<file path="config.mk">
export PLATFORM = ihp-sg13g2
export DESIGN_NAME = gyro_spi_ctrl
export DESIGN_NICKNAME = d
export VERILOG_FILES = /design/src/rtl/gyro_pkg.sv /design/src/rtl/cycle_timer.sv /design/src/rtl/gyro_spi_ctrl.sv
export SDC_FILE = /design/constraint.sdc
export NUM_CORES = 1
export LEC_CHECK = 0
export BUFFER_PORTS_ARGS = -buffer_cell sg13g2_buf_1
export CORE_MARGIN = 20
export CORE_UTILIZATION = 30
export DETAILED_ROUTE_END_ITERATION = 7
export PLACE_DENSITY = 0.53
export SLEW_MARGIN = 20
export SYNTH_ARGS = -nofsm -noshare
export SYNTH_HDL_FRONTEND = slang
export SYNTH_HIERARCHICAL = 1
export SYNTH_SLANG_ARGS = --single-unit
</file>
<file path="constraint.sdc">
create_clock -name clk -period 2.3 [get_ports clk]
set_clock_uncertainty 0.1 [all_clocks]
set_input_delay 0.46 -clock clk [delete_from_list [all_inputs] [get_ports clk]]
set_output_delay 0.46 -clock clk [all_outputs]
set_load 0.1 [all_outputs]
</file>
<file path="src/rtl/gyro_pkg.sv">
// Shared definitions for the PmodGYRO (L3G4200D) SPI transaction sequencer.
// Latency: n/a (types and constants only).
// Backpressure: n/a.
package gyro_pkg;

  typedef enum logic [3:0] {
    ST_STARTUP,
    ST_CFG_SS,
    ST_CFG_ADDR,
    ST_CFG_DATA,
    ST_GAP,
    ST_IDLE_WAIT,
    ST_RD_SS,
    ST_RD_ADDR,
    ST_RD_BYTE,
    ST_RD_DONE
  } state_t;

  // L3G4200D register map and SPI command bits
  localparam logic [7:0] CTRL_REG1  = 8'h20;
  localparam logic [7:0] OUT_X_L    = 8'h28;
  localparam logic [7:0] SPI_READ   = 8'h80;
  localparam logic [7:0] SPI_MULTI  = 8'h40;
  localparam logic [7:0] RD_CMD     = SPI_READ | SPI_MULTI | OUT_X_L;
  localparam logic [7:0] DUMMY_BYTE = 8'h00;

  // XL, XH, YL, YH, ZL, ZH
  localparam int NUM_DATA_BYTES = 6;

endpackage

</file>
<file path="src/rtl/cycle_timer.sv">
// Loadable up-counter with a terminal-count flag against a run-time limit.
// Latency: tc is combinational from the count register; clr/inc act on the next edge.
// Backpressure: none; the owner decides each cycle whether to clear or count.
//   clk, rst (async, active-low), clr, inc, limit -> tc (count == limit)
module cycle_timer #(
  parameter int W = 24
) (
  input  logic         clk,
  input  logic         rst,
  input  logic         clr,
  input  logic         inc,
  input  logic [W-1:0] limit,
  output logic         tc
);

  logic [W-1:0] cnt;

  always_ff @(posedge clk or negedge rst) begin
    if (!rst) begin
      cnt <= '0;
    end else if (clr) begin
      cnt <= '0;
    end else if (inc) begin
      cnt <= cnt + W'(1);
    end
  end

  assign tc = (cnt == limit);

endmodule

</file>
<file path="src/rtl/gyro_spi_ctrl.sv">
// Sequencer for the L3G4200D: writes CTRL_REG1 once, then periodically burst-reads X/Y/Z.
// Latency: one SPI byte per begin/end handshake; axes publish one cycle after the last byte.
// Backpressure: waits on end_transmission per byte; a byte stuck past TIMEOUT_CYCLES aborts the frame.
//   in : clk, rst (async active-low), enable, recieved_data[7:0], end_transmission
//   out: send_data[7:0], begin_transmission, slave_select, x/y/z_axis[15:0], data_valid, busy, timeout_err
module gyro_spi_ctrl
  import gyro_pkg::*;
#(
  parameter logic [23:0] STARTUP_CYCLES = 24'd1_000_000,
  parameter logic [23:0] POLL_CYCLES    = 24'd1_000_000,
  parameter logic [19:0] TIMEOUT_CYCLES = 20'h20000,
  parameter logic [7:0]  SS_GAP_CYCLES  = 8'd16,
  parameter logic [7:0]  CFG_REG1       = 8'h0F
) (
  input  logic        clk,
  input  logic        rst,
  input  logic        enable,
  input  logic [7:0]  recieved_data,
  input  logic        end_transmission,
  output logic [7:0]  send_data,
  output logic        begin_transmission,
  output logic        slave_select,
  output logic [15:0] x_axis,
  output logic [15:0] y_axis,
  output logic [15:0] z_axis,
  output logic        data_valid,
  output logic        busy,
  output logic        timeout_err
);

  localparam logic [2:0] LAST_IDX = 3'(NUM_DATA_BYTES - 1);

  state_t                             state;
  logic                               waiting;   // 0: send phase of a byte state, 1: wait phase
  logic                               cfg_done;
  logic                               et_q;
  logic [2:0]                         byte_idx;
  logic [NUM_DATA_BYTES-1:0][7:0]     rx_buf;
  logic [7:0]                         tx_byte;
  logic                               byte_done;
  logic                               tmr_clr;
  logic                               tmr_inc;
  logic                               tmr_tc;
  logic [23:0]                        tmr_limit;

  // Byte complete = rising edge of end_transmission seen while waiting
  assign byte_done = waiting & end_transmission & ~et_q;
  assign busy      = (state != ST_IDLE_WAIT);

  always_comb begin
    case (state)
      ST_CFG_ADDR: tx_byte = CTRL_REG1;
      ST_CFG_DATA: tx_byte = CFG_REG1;
      ST_RD_ADDR:  tx_byte = RD_CMD;
      default:     tx_byte = DUMMY_BYTE;
    endcase
  end

  // One shared timer; the limit it is compared against depends on the state
  always_comb begin
    case (state)
      ST_STARTUP:   tmr_limit = STARTUP_CYCLES - 24'd1;
      ST_GAP:       tmr_limit = {16'd0, SS_GAP_CYCLES} - 24'd1;
      ST_IDLE_WAIT: tmr_limit = POLL_CYCLES - 24'd1;
      default:      tmr_limit = {4'd0, TIMEOUT_CYCLES};
    endcase
  end

  // Every state exit clears the timer, so each state starts counting from 0.
  // Byte states clear it in the send phase (the begin_transmission cycle).
  always_comb begin
    tmr_clr = 1'b0;
    tmr_inc = 1'b0;
    case (state)
      ST_STARTUP, ST_GAP: begin
        tmr_clr = tmr_tc;
        tmr_inc = ~tmr_tc;
      end
      ST_IDLE_WAIT: begin
        tmr_clr = ~enable | tmr_tc;
        tmr_inc = enable & ~tmr_tc;
      end
      ST_CFG_ADDR, ST_CFG_DATA, ST_RD_ADDR, ST_RD_BYTE: begin
        tmr_clr = ~waiting | byte_done | tmr_tc;
        tmr_inc = waiting & ~byte_done & ~tmr_tc;
      end
      default: tmr_clr = 1'b1;
    endcase
  end

  cycle_timer #(.W(24)) u_timer (
    .clk   (clk),
    .rst   (rst),
    .clr   (tmr_clr),
    .inc   (tmr_inc),
    .limit (tmr_limit),
    .tc    (tmr_tc)
  );

  always_ff @(posedge clk or negedge rst) begin
    if (!rst) begin
      state              <= ST_STARTUP;
      waiting            <= 1'b0;
      cfg_done           <= 1'b0;
      et_q               <= 1'b1;
      byte_idx           <= '0;
      rx_buf             <= '0;
      send_data          <= 8'h00;
      begin_transmission <= 1'b0;
      slave_select       <= 1'b1;
      x_axis             <= '0;
      y_axis             <= '0;
      z_axis             <= '0;
      data_valid         <= 1'b0;
      timeout_err        <= 1'b0;
    end else begin
      et_q               <= end_transmission;
      begin_transmission <= 1'b0;
      data_valid         <= 1'b0;
      case (state)
        ST_STARTUP: begin
          if (tmr_tc) begin
            state        <= ST_CFG_SS;
            slave_select <= 1'b0;
          end
        end
        ST_CFG_SS: begin
          slave_select <= 1'b0;
          state        <= ST_CFG_ADDR;
        end
        ST_CFG_ADDR, ST_CFG_DATA, ST_RD_ADDR, ST_RD_BYTE: begin
          if (!waiting) begin
            send_data          <= tx_byte;
            begin_transmission <= 1'b1;
            waiting            <= 1'b1;
          end else if (byte_done) begin
            // Done is tested before the timeout so a same-cycle edge is accepted
            waiting <= 1'b0;
            case (state)
              ST_CFG_ADDR: state <= ST_CFG_DATA;
              ST_CFG_DATA: begin
                slave_select <= 1'b1;
                cfg_done     <= 1'b1;
                state        <= ST_GAP;
              end
              ST_RD_ADDR: begin
                byte_idx <= '0;
                state    <= ST_RD_BYTE;
              end
              default: begin
                rx_buf[byte_idx] <= recieved_data;
                if (byte_idx == LAST_IDX) begin
                  state <= ST_RD_DONE;
                end else begin
                  byte_idx <= byte_idx + 3'd1;
                end
              end
            endcase
          end else if (tmr_tc) begin
            waiting      <= 1'b0;
            timeout_err  <= 1'b1;
            slave_select <= 1'b1;
            state        <= ST_GAP;
          end
        end
        ST_GAP: begin
          if (tmr_tc) begin
            if (cfg_done) begin
              state <= ST_IDLE_WAIT;
            end else begin
              state        <= ST_CFG_SS;
              slave_select <= 1'b0;
            end
          end
        end
        ST_IDLE_WAIT: begin
          if (enable && tmr_tc) begin
            state        <= ST_RD_SS;
            slave_select <= 1'b0;
          end
        end
        ST_RD_SS: begin
          slave_select <= 1'b0;
          state        <= ST_RD_ADDR;
        end
        ST_RD_DONE: begin
          slave_select <= 1'b1;
          x_axis       <= {rx_buf[1], rx_buf[0]};
          y_axis       <= {rx_buf[3], rx_buf[2]};
          z_axis       <= {rx_buf[5], rx_buf[4]};
          data_valid   <= 1'b1;
          state        <= ST_GAP;
        end
        default: begin
          slave_select <= 1'b1;
          state        <= ST_STARTUP;
        end
      endcase
    end
  end

endmodule

</file>
== After elaboration in Yosys (flattened, before gate mapping) ==
Cells that the tools add are included.

* Register bits after elaboration: 142
* Input bits: 12
* Output and inout port bits: 61
* Logic and storage cells: 113

* $add $sub $neg: 2
* $lt $le $gt $ge: 2
* Equal/unequal tests: 21
* Multiplexer cells: 36
* Bitwise logic cells: 15
* Reductions and logical operators: 17

{| class="wikitable"
|+ Operators by type and width
! cell !! count
|-
| bitwise mux 48 bit || 1
|-
| two-way mux 24 bit || 2
|-
| case mux 20 bit (2 select lines) || 1
|-
| two-way mux 4 bit || 7
|-
| case mux 4 bit (7 select lines) || 1
|-
| adder 24 x 1 -> 24 bit (second input constant) || 1
|-
| demux 8 bit (select 3 bit) || 1
|-
| equality test 24 x 20 -> 1 bit || 1
|-
| case mux 8 bit (3 select lines) || 1
|-
| equality test 4 x 3 -> 1 bit (second input constant) || 4
|-
| two-way mux 1 bit || 14
|-
| case mux 4 bit (3 select lines) || 1
|-
| AND reduction 4 bit || 3
|-
| inequality test 2 bit (second input constant) || 5
|-
| equality test 4 x 2 -> 1 bit (second input constant) || 2
|-
| equality test 4 bit (second input constant) || 2
|-
| two-way mux 8 bit || 1
|-
| OR reduction 2 bit || 4
|-
| inverter 1 bit || 7
|-
| AND reduction 7 bit || 1
|-
| two-way mux 3 bit || 2
|-
| inequality test 3 bit (second input constant) || 2
|-
| inequality test 6 bit (second input constant) || 1
|-
| case mux 1 bit (3 select lines) || 2
|-
| 19 further kinds || 26
|}

== Logic depth before layout (Yosys ltp) ==
Gate-level depths: netlist of the first run.

* Word-level depth: 9
* Mapped depth: 15
* Mapped depth without buffers: 12

== By module ==
The synthesis of the first run kept the hierarchy.

{| class="wikitable"
|+ Modules (own cells, without submodules)
! module !! instances !! cells each !! area each (µm²) !! seq. area each (µm²)
|-
| gyro_spi_ctrl || 1 || 350 || 8,672.8 || 5,584.7
|-
| cycle_timer || 1 || 157 || 2,701.6 || 1,175.7
|}

== Worst setup path before layout of the first run ==
OpenSTA, ideal clock, no wires.

* Path kind: reg-to-reg
* Start: register state[1]
* End: register u_timer.cnt[15]
* Setup time: 0.125 ns
* Arrival: 1.993 ns
* Data required time: 2.075 ns
* Setup slack: 0.082 ns
* Cell stages (with the launch flop): 16
* Buffers on the path: 3
* Period minus slack after synthesis: 2.218 ns
* Cells stage by stage: dfrbpq_1 buf_4 or2_1 a21o_1 nor2_1 xor2_1 nor4_1 nand4_1 nor3_1 nor2_1 and4_1 buf_2 nand4_1 buf_4 or3_1 a21oi_1

* Word-level cells in the longest chain between the ends: 8
* Elaborated cells on any way between the ends: 21
* Those cells by class: eq/ne: 7; mux: 4; bitwise: 5; reduce/logical: 5

{| class="wikitable"
|+ RTL lines
! element !! line !! text
|-
| from (decl) || gyro_spi_ctrl.sv:33 || <nowiki>state_t state;</nowiki>
|-
| from (signal assigned) || gyro_spi_ctrl.sv:102 || <nowiki>state <= ST_STARTUP;</nowiki>
|-
| from (signal assigned) || gyro_spi_ctrl.sv:123 || <nowiki>state <= ST_CFG_SS;</nowiki>
|-
| from (signal assigned) || gyro_spi_ctrl.sv:129 || <nowiki>state <= ST_CFG_ADDR;</nowiki>
|-
| equality test 4 x 3 -> 1 bit / logical NOT 4 bit (equally long branches) || gyro_spi_ctrl.sv:61 || <nowiki>case (state)</nowiki>
|-
| OR reduction 2 bit (no line) || - ||
|-
| case mux 20 bit (2 select lines) (*) || gyro_spi_ctrl.sv:61 ||
|-
| named net tmr_limit[14] || gyro_spi_ctrl.sv:44 || <nowiki>logic [23:0] tmr_limit;</nowiki>
|-
| equality test 24 x 20 -> 1 bit (*) || cycle_timer.sv:28 || <nowiki>assign tc = (cnt == limit);</nowiki>
|-
| named net tmr_tc || gyro_spi_ctrl.sv:43 || <nowiki>logic tmr_tc;</nowiki>
|-
| inverter 1 bit (*) || gyro_spi_ctrl.sv:77, gyro_spi_ctrl.sv:81, gyro_spi_ctrl.sv:85 ||
|-
| AND 1 bit, on equally long branches || gyro_spi_ctrl.sv:85, gyro_spi_ctrl.sv:81 ||
|-
| case mux 1 bit (3 select lines) (*) || gyro_spi_ctrl.sv:74 || <nowiki>case (state)</nowiki>
|-
| named net tmr_inc || gyro_spi_ctrl.sv:42 || <nowiki>logic tmr_inc;</nowiki>
|-
| nonzero test 2 bit (no line) (*) || - ||
|-
| to (signal assigned) || cycle_timer.sv:24 || <nowiki>cnt <= cnt + W'(1);</nowiki>
|-
| to (decl) || cycle_timer.sv:16 || <nowiki>logic [W-1:0] cnt;</nowiki>
|}

The timed path passes the listed nets; every way through them passes the cells marked *.
A chain may end at the register's enable or synchronous reset.

== Worst setup path in the final report of the first run ==
* Start: register state[3]
* End: register state[2]

* Word-level cells in the longest chain between the ends: 7
* Elaborated cells on any way between the ends: 26
* Those cells by class: eq/ne: 16; mux: 5; reduce/logical: 5

{| class="wikitable"
|+ RTL lines
! element !! line !! text
|-
| equality test 4 x 3 -> 1 bit / logical NOT 4 bit (equally long branches) || gyro_spi_ctrl.sv:61 ||
|-
| OR reduction 2 bit (no line) || - ||
|-
| case mux 20 bit (2 select lines) (*) || gyro_spi_ctrl.sv:61 ||
|-
| named net tmr_limit[14] || gyro_spi_ctrl.sv:44 ||
|-
| equality test 24 x 20 -> 1 bit (*) || cycle_timer.sv:28 ||
|-
| named net tmr_tc || gyro_spi_ctrl.sv:43 ||
|-
| logical AND 1 bit || gyro_spi_ctrl.sv:177 || <nowiki>if (enable && tmr_tc) begin</nowiki>
|-
| inequality test 2 bit (no line) || - ||
|-
| AND reduction 6 bit (no line) (*) || - ||
|}

The timed path passes the listed nets; every way through them passes the cells marked *. The select of a mux whose other input is x is not followed.

==> metrics.txt, run 1 <==
critical path type reg -> reg; Least-Margin Pin Slew between 400 and 500 ps; worst-skew pair later-pin latency roughly 370 ps; die area roughly 55000 um2; per-cell routed wire length roughly 31 um; share of layout cells above drive strength 1 12.04%; final worst slack ~130 ps; initial DRC count between 100 and 150; Metal3 wire length between 9000 and 10000 um; startpoint types flip-flop; first-pass GRT wire length 32410 um; TAP cells 0; Mapped Area about 11000 um2; synthesized area per cell 22.43 um2; Mapped Cells 507; htree depth 5; die width ~230 um; Critical Path AT between 2000 and 2500 ps; fin. max-slew vios 0; synth unique cells 38; antenna-violating nets left 0; Metal2 WL between 10000 and 15000 um; via count approximately 4300; Min-Delay Path Class in -> reg; Synth area leader dfrbpq_1; failing checks max-fanout violations; Rel. slew slack 82.31%; vias in the first global route roughly 4600; worst IR drop on VDD ~9200 uV; RSZ-0062 raised after global routing no; Worst Setup End Kind flip-flop; gr usage total under 10%; outcome finished, violations left; max-fanout violation count 1; Filler Cells Inserted 2241; Req. time, crit path 2450 ps; n_diodes 0; Final Setup Violations 0; Seq. cell area slightly below 7000 um2; total clock sinks approximately 140; crit path max fanout 8; crit-path cells or2_1 -> a21o_1 -> nor2_1 -> buf_2 -> xor2_1 -> nor4_1 -> nand4_1 -> nor3_2 -> buf_1 -> a21oi_1 -> nand2b_1 -> nand2b_1 -> nand3_1 -> buf_4 -> mux2_1; via density per instance approximately 6.3; count of input and output buffers 71; most used standard cell by instance count after synthesis dfrbpq_1; crit path max-delay cell type dfrbpq_1; Top FF cell, synth dfrbpq_1; Multi-input gate area 4222 um2; root buffer cell buf_8; most used cell along the critical path nand2b_1; CTS Buf Count 49; Initial Util 30.96%; top cells by area, synth dfrbpq_1 (59%), mux2_1 (16%), xor2_1 (3.2%); pwr dens approximately 550 nW/um2; Metal4 wire length 310 um; hold-fix buffers at CTS 0; Post-synth top cells dfrbpq_1 (138), mux2_1 (100), nor2_1 (30); Final GP Congestion between 0.4 and 0.5; Yosys reg bits between 100 and 150; FP Rows 50; share of the synthesized area in the top cell type about three fifths; Hold Fails Final Rpt 0; synth warn 4; Pleak ~1500 nW; Max Clock Freq 0.4610 GHz; Routed WL ~21000 um; Max-Cap Viols 0; Max stage delay on crit path ~230 ps; Die Height 234.7 um; Final period util a little over nine tenths; initial antenna violation count 0; DRC viols 0; TritonCTS clock tree built; I/O pin cnt 73; clock-pin slew on the worst setup and hold paths 30 ps; post-synthesis sequential area ratio 59.44%; # nets final around 690; gr ovfl total 0; DRT Pass-1 Iters 6; fin crit period 2169 ps; pre-CTS setup slack 25.72 ps; HPWL after DPL ~16000 um; CTS Buffer Depth 3; Area Growth Syn to Fin 20.48%; Core ar. between 30000 and 40000 um2; final setup TNS 0 ps; largest net degree at the start of global routing 17
[placed cells by master, fill, tap and decap left out, types with 5 or more instances in the layout]
| cell | synthesis | layout |
|---|---|---|
| buf_8 | 4 | 34 |
| nor2b_1 | 10 | 10 |
| or3_1 | 8 | 8 |
| inv_1 | 12 | 21 |
| nand3_1 | 16 | 16 |
| dfrbpq_1 | 138 | 138 |
| buf_1 | 11 | 112 |
| nor2_1 | 30 | 30 |
| buf_16 | 0 | 16 |
| xnor2_1 | 12 | 12 |
| or2_1 | 5 | 5 |
| nor4_1 | 5 | 5 |
| and2_1 | 5 | 5 |
| nand2_1 | 14 | 14 |
| buf_2 | 4 | 15 |
| mux2_1 | 100 | 100 |
| nand2b_1 | 6 | 6 |
| nand4_1 | 14 | 14 |
| xor2_1 | 25 | 25 |
| tielo | 1 | 13 |
| a21oi_1 | 22 | 22 |
| o21ai_1 | 22 | 22 |
[power breakdown]
part           total, mW  internal, mW  switching [mW]
clock network       2.96          2.07           0.890
registers           3.49          3.42          0.0744
logic               1.05         0.357           0.693
total               7.50          5.85            1.66
[cells by family (layout without fill, tap and decap cells)]
kind of cell,count (synthesis),after routing,synth area share [%]
XOR/XNOR,37,37,4.722
other,1,13,0.06381
multiplexers,101,101,16.13
buffers and inverters,39,201,3.446
AND/OR/NAND/NOR,139,139,11.76
flip-flops,138,138,59.44
AO/OA/AOI/OAI,52,52,4.450
[sequential cells by signal, indices dropped and copies added, names as in the netlist]
register            cells
begin_transmission      1
byte_idx                3
cfg_done                1
data_valid              1
et_q                    1
rx_buf                 48
send_data               4
slave_select            1
state                   4
timeout_err             1
u_timer/cnt            24
waiting                 1
x_axis                 16
y_axis                 16
z_axis                 16
[what timing repair did]
action	CTS	global route
setup endpoints to repair	0	24
gates resized for setup	0	5
setup buffers	0	3
[cell type report]
cell class | instances | area share [%]
flip-flops and latches | 138 | 49.33
repair buffers | 130 | 7.308
tie cells | 13 | 0.6885
multi-input cells | 329 | 30.81
inverters | 12 | 0.4899
clock buffers | 49 | 10.98
clock inverters | 10 | 0.3972
[final timing paths]
path | start | endpoint | slack, ps | cells after the start
worst max register to register | state[3] | state[2] | 130 | 15
max in group asynchronous | rst | rx_buf[37] | 1080 | 4
worst min-delay path | end_transmission | et_q | 180 | 2
min in group asynchronous | rst | byte_idx[2] | 380 | 1
worst max-delay path | state[3] | state[2] | 130 | 15
worst min register to register | waiting | begin_transmission | 190 | 1
[metrics by stage]
stage                     hold WS [ps]  instances  power (mW)  instance area, um2  util (%)
after floorplan                  198.9        519       4.326               11460         -
after global placement           174.9        619       4.515               12100     32.94
after detailed placement         182.4        619       4.533               12100     32.94
after CTS                        178.6        678       7.512               13660     37.18
after global routing             189.1        681       7.741               13700     37.30
final                            181.0        681       7.504               13700     37.30
[worst max-delay path: cells and delay by family (launching register included)]
| kind | cells | cell delay, ps |
|---|---|---|
| AND/OR/NAND/NOR | 8 | 960 |
| buffers and inverters | 3 | 380 |
| flip-flops | 1 | 230 |
| AO/OA/AOI/OAI | 2 | 160 |
| multiplexers | 1 | 130 |
| XOR/XNOR | 1 | 80 |
[metal layers]
layer   share of wire [%]  track usage, %  up-vias
Metal5                  0               0        -
Metal4                1.5          0.1036        0
Metal3                 47           8.671       68
Metal2                 52           12.29     1969
Metal1                  -               -     2224
No activity file was read; power rests on OpenSTA's default activity.
==> inputs of run 2 (changes only) <==
- ABC_AREA: unset -> 1
==> metrics.txt, run 2 <==
antenna-violating nets left 0; Min-Delay Path Class in -> reg; TAP cells 0; Final Setup Violations 0; outcome finished, violations left; xor-xnor portion of the synthesized cell area 2.785%; Top FF cell, synth dfrbpq_1; Rel. slew slack between 80% and 90%; top cells by area, synth dfrbpq_1 (59%), mux2_1 (7.8%), nand2_1 (7.7%); Yosys reg bits approximately 140; Mapped Cells slightly above 600; Multi-input gate area 4166 um2; Initial Util between 30% and 40%; mux cell area share after synthesis 7.754%; Hold Fails Final Rpt 0; Area Growth Syn to Fin 20.91%; final worst slack 237.3 ps; vias in the first global route 4844; per-cell routed wire length approximately 26 um; die width approximately 240 um; largest net degree at the start of global routing 17; fin. max-slew vios 0; most frequent cells in the layout dfrbpq_1 (137), buf_1 (128), nand2_1 (118); synthesized area per cell 18.40 um2; gr ovfl total 0; Final GP Congestion approximately 0.49; commonest non-fill, non-tap cell in the layout dfrbpq_1; Largest register FFs between 40 and 50; Mapped Area ~11000 um2; Worst Setup End Kind flip-flop; Core ar. 37570 um2; Filler Cells Inserted 2365; gr usage total roughly 5.2%; synth warn 4; hold path start end_transmission; Critical path origin state[2]; TritonCTS clock tree built; HPWL after DPL approximately 16000 um; most used standard cell by instance count after synthesis dfrbpq_1; Max-Cap Viols 0; hold-fix buffers at CTS 0; DRC viols 0; Regs by FF count rx_buf: 48 flops, u_timer/cnt: 24 flops; critical path type reg -> reg; share of layout cells above drive strength 1 a little under an eighth; RR Startpoint state[2]; clock-pin slew on the worst setup and hold paths around 30 ps; post-synthesis sequential area ratio 58.97%; max-fanout violation count 1; Routed WL approximately 21000 um; total clock sinks roughly 140; FP Rows 51; root buffer cell buf_8; Pleak around 1600 nW; final setup TNS 0 ps; Compound-Gate Fraction of Synth Area between 4 and 5%; initial antenna violation count 0; Critical Path AT roughly 2200 ps; fin crit period slightly above 2000 ps; initial DRC count about 120; Req. time, crit path ~2500 ps; pre-CTS setup slack between 90 and 100 ps; area share of and/or/nand/nor cells after synthesis 20.70%; DRT Pass-1 Iters 4; count of input and output buffers around 70; crit path max fanout 7; # nets final roughly 800; via count 4629; worst-skew pair later-pin latency between 300 and 400 ps; die area roughly 55000 um2; CTS Buffer Depth 3; RSZ-0062 raised after global routing no; worst IR drop on VDD between 10000 and 15000 uV; Die Height 235.5 um; failing checks max-fanout violations; largest family of logic cells by synthesized area simple AND/OR/NAND/NOR gates; Post-synth top cells dfrbpq_1 (138), nand2_1 (121), mux2_1 (49); synth unique cells 31; CTS Buf Count 49; pwr dens 618.5 nW/um2; htree depth 5; Synth area leader dfrbpq_1; via density per instance between 5 and 6; first-pass GRT wire length 32350 um; Final period util between 80% and 90%; n_diodes 0; I/O pin cnt 73; share of the synthesized area in the top cell type 58.97%; Least-Margin Pin Slew ~470 ps; startpoint types flip-flop; Seq. cell area 6762 um2; Reg with most FFs rx_buf; Max Clock Freq between 0.4 and 0.5 GHz
==> run 2: cell types whose count changed in the layout (fill, tap and decap cells not counted), sizes merged, moves of 5 or more <==
cell,change
mux2,-52
o21ai,+22
nand2,+122
a21oi,-13
nor2,+23
nand3,+7
inv,+35
nand4,+9
or3,-10
and4,-5
nor3,+13
xor2,-17
==> run 2: worst paths after layout <==
check / endpoint / slack, ps / depth (start not counted)
max in group asynchronous: x_axis[4] / 1190 / 4
min: et_q / 120 / 2
min in group asynchronous: rx_buf[6] / 420 / 2
min reg2reg: rx_buf[4] / 190 / 2
max reg2reg: state[3] / 240 / 17
max: state[3] / 240 / 17
==> run 2: cells by family after synthesis <==
| logic type | count (synthesis) |
|---|---|
| compound gates | 59 |
| xor+xnor | 22 |
| buf+inv | 71 |
| flops | 138 |
| mux | 49 |
| other cells | 1 |
| simple gates | 283 |
==> run 2: cell type report <==
type | count | area share (%)
repair buffers | 134 | 7.199
inverters | 47 | 1.885
flip-flops and latches | 138 | 48.78
tie cells | 16 | 0.8377
clock buffers | 49 | 10.85
clock inverters | 10 | 0.3927
multi-input cells | 413 | 30.05
==> run 2: metal layers <==
| layer | vias to the layer above | wire [um] | GRT usage [%] | share of wire [%] |
|---|---|---|---|---|
| Metal4 | 0 | 95 | 0 | 0.45 |
| Metal2 | 2085 | 10640 | 11.54 | 50 |
| Metal3 | 18 | 10600 | 9.353 | 50 |
| Metal5 | - | 0 | 0 | 0 |
| Metal1 | 2526 | - | - | - |
==> run 2: critical path, stage by stage, from the launching register on <==
cell	delay [ps]
dfrbpq_1	220
inv_1	70
nor2_2	100
nand2_2	90
inv_1	50
a21o_2	120
xnor2_1	110
nand3_1	110
nor4_1	130
nand3_1	120
nor2_2	120
nand2_1	70
nor2b_1	90
nor2b_1	90
nor2_1	150
nand2_2	110
nand2_1	50
nand2_1	50
==> run 2: stage by stage <==
| stage | instances | hold slack [ps] | instance area (um2) | util, % | power (mW) |
|---|---|---|---|---|---|
| 4_1_cts | 801 | 99.46 | 13810 | 36.76 | 8.592 |
| 2_1_floorplan | 638 | 164.8 | 11600 | - | 5.264 |
| 6_report | 807 | 116.6 | 13860 | 36.90 | 8.574 |
| 5_1_grt | 807 | 92.24 | 13860 | 36.90 | 8.915 |
| 3_3_place_gp | 742 | 178.8 | 12250 | 32.61 | 5.628 |
| 3_5_place_dp | 742 | 181.1 | 12250 | 32.61 | 5.633 |
==> run 2: repair_timing <==
item,in CTS,in global routing
setup buffers,0,6
endpoints found under the setup margin,0,15
resized for setup,0,4
==> run 2: power breakdown <==
part	switching, mW	total [mW]	internal, mW
clock	0.872	2.95	2.07
combinational	1.27	1.72	0.456
sequential	0.161	3.91	3.75
total	2.30	8.57	6.27
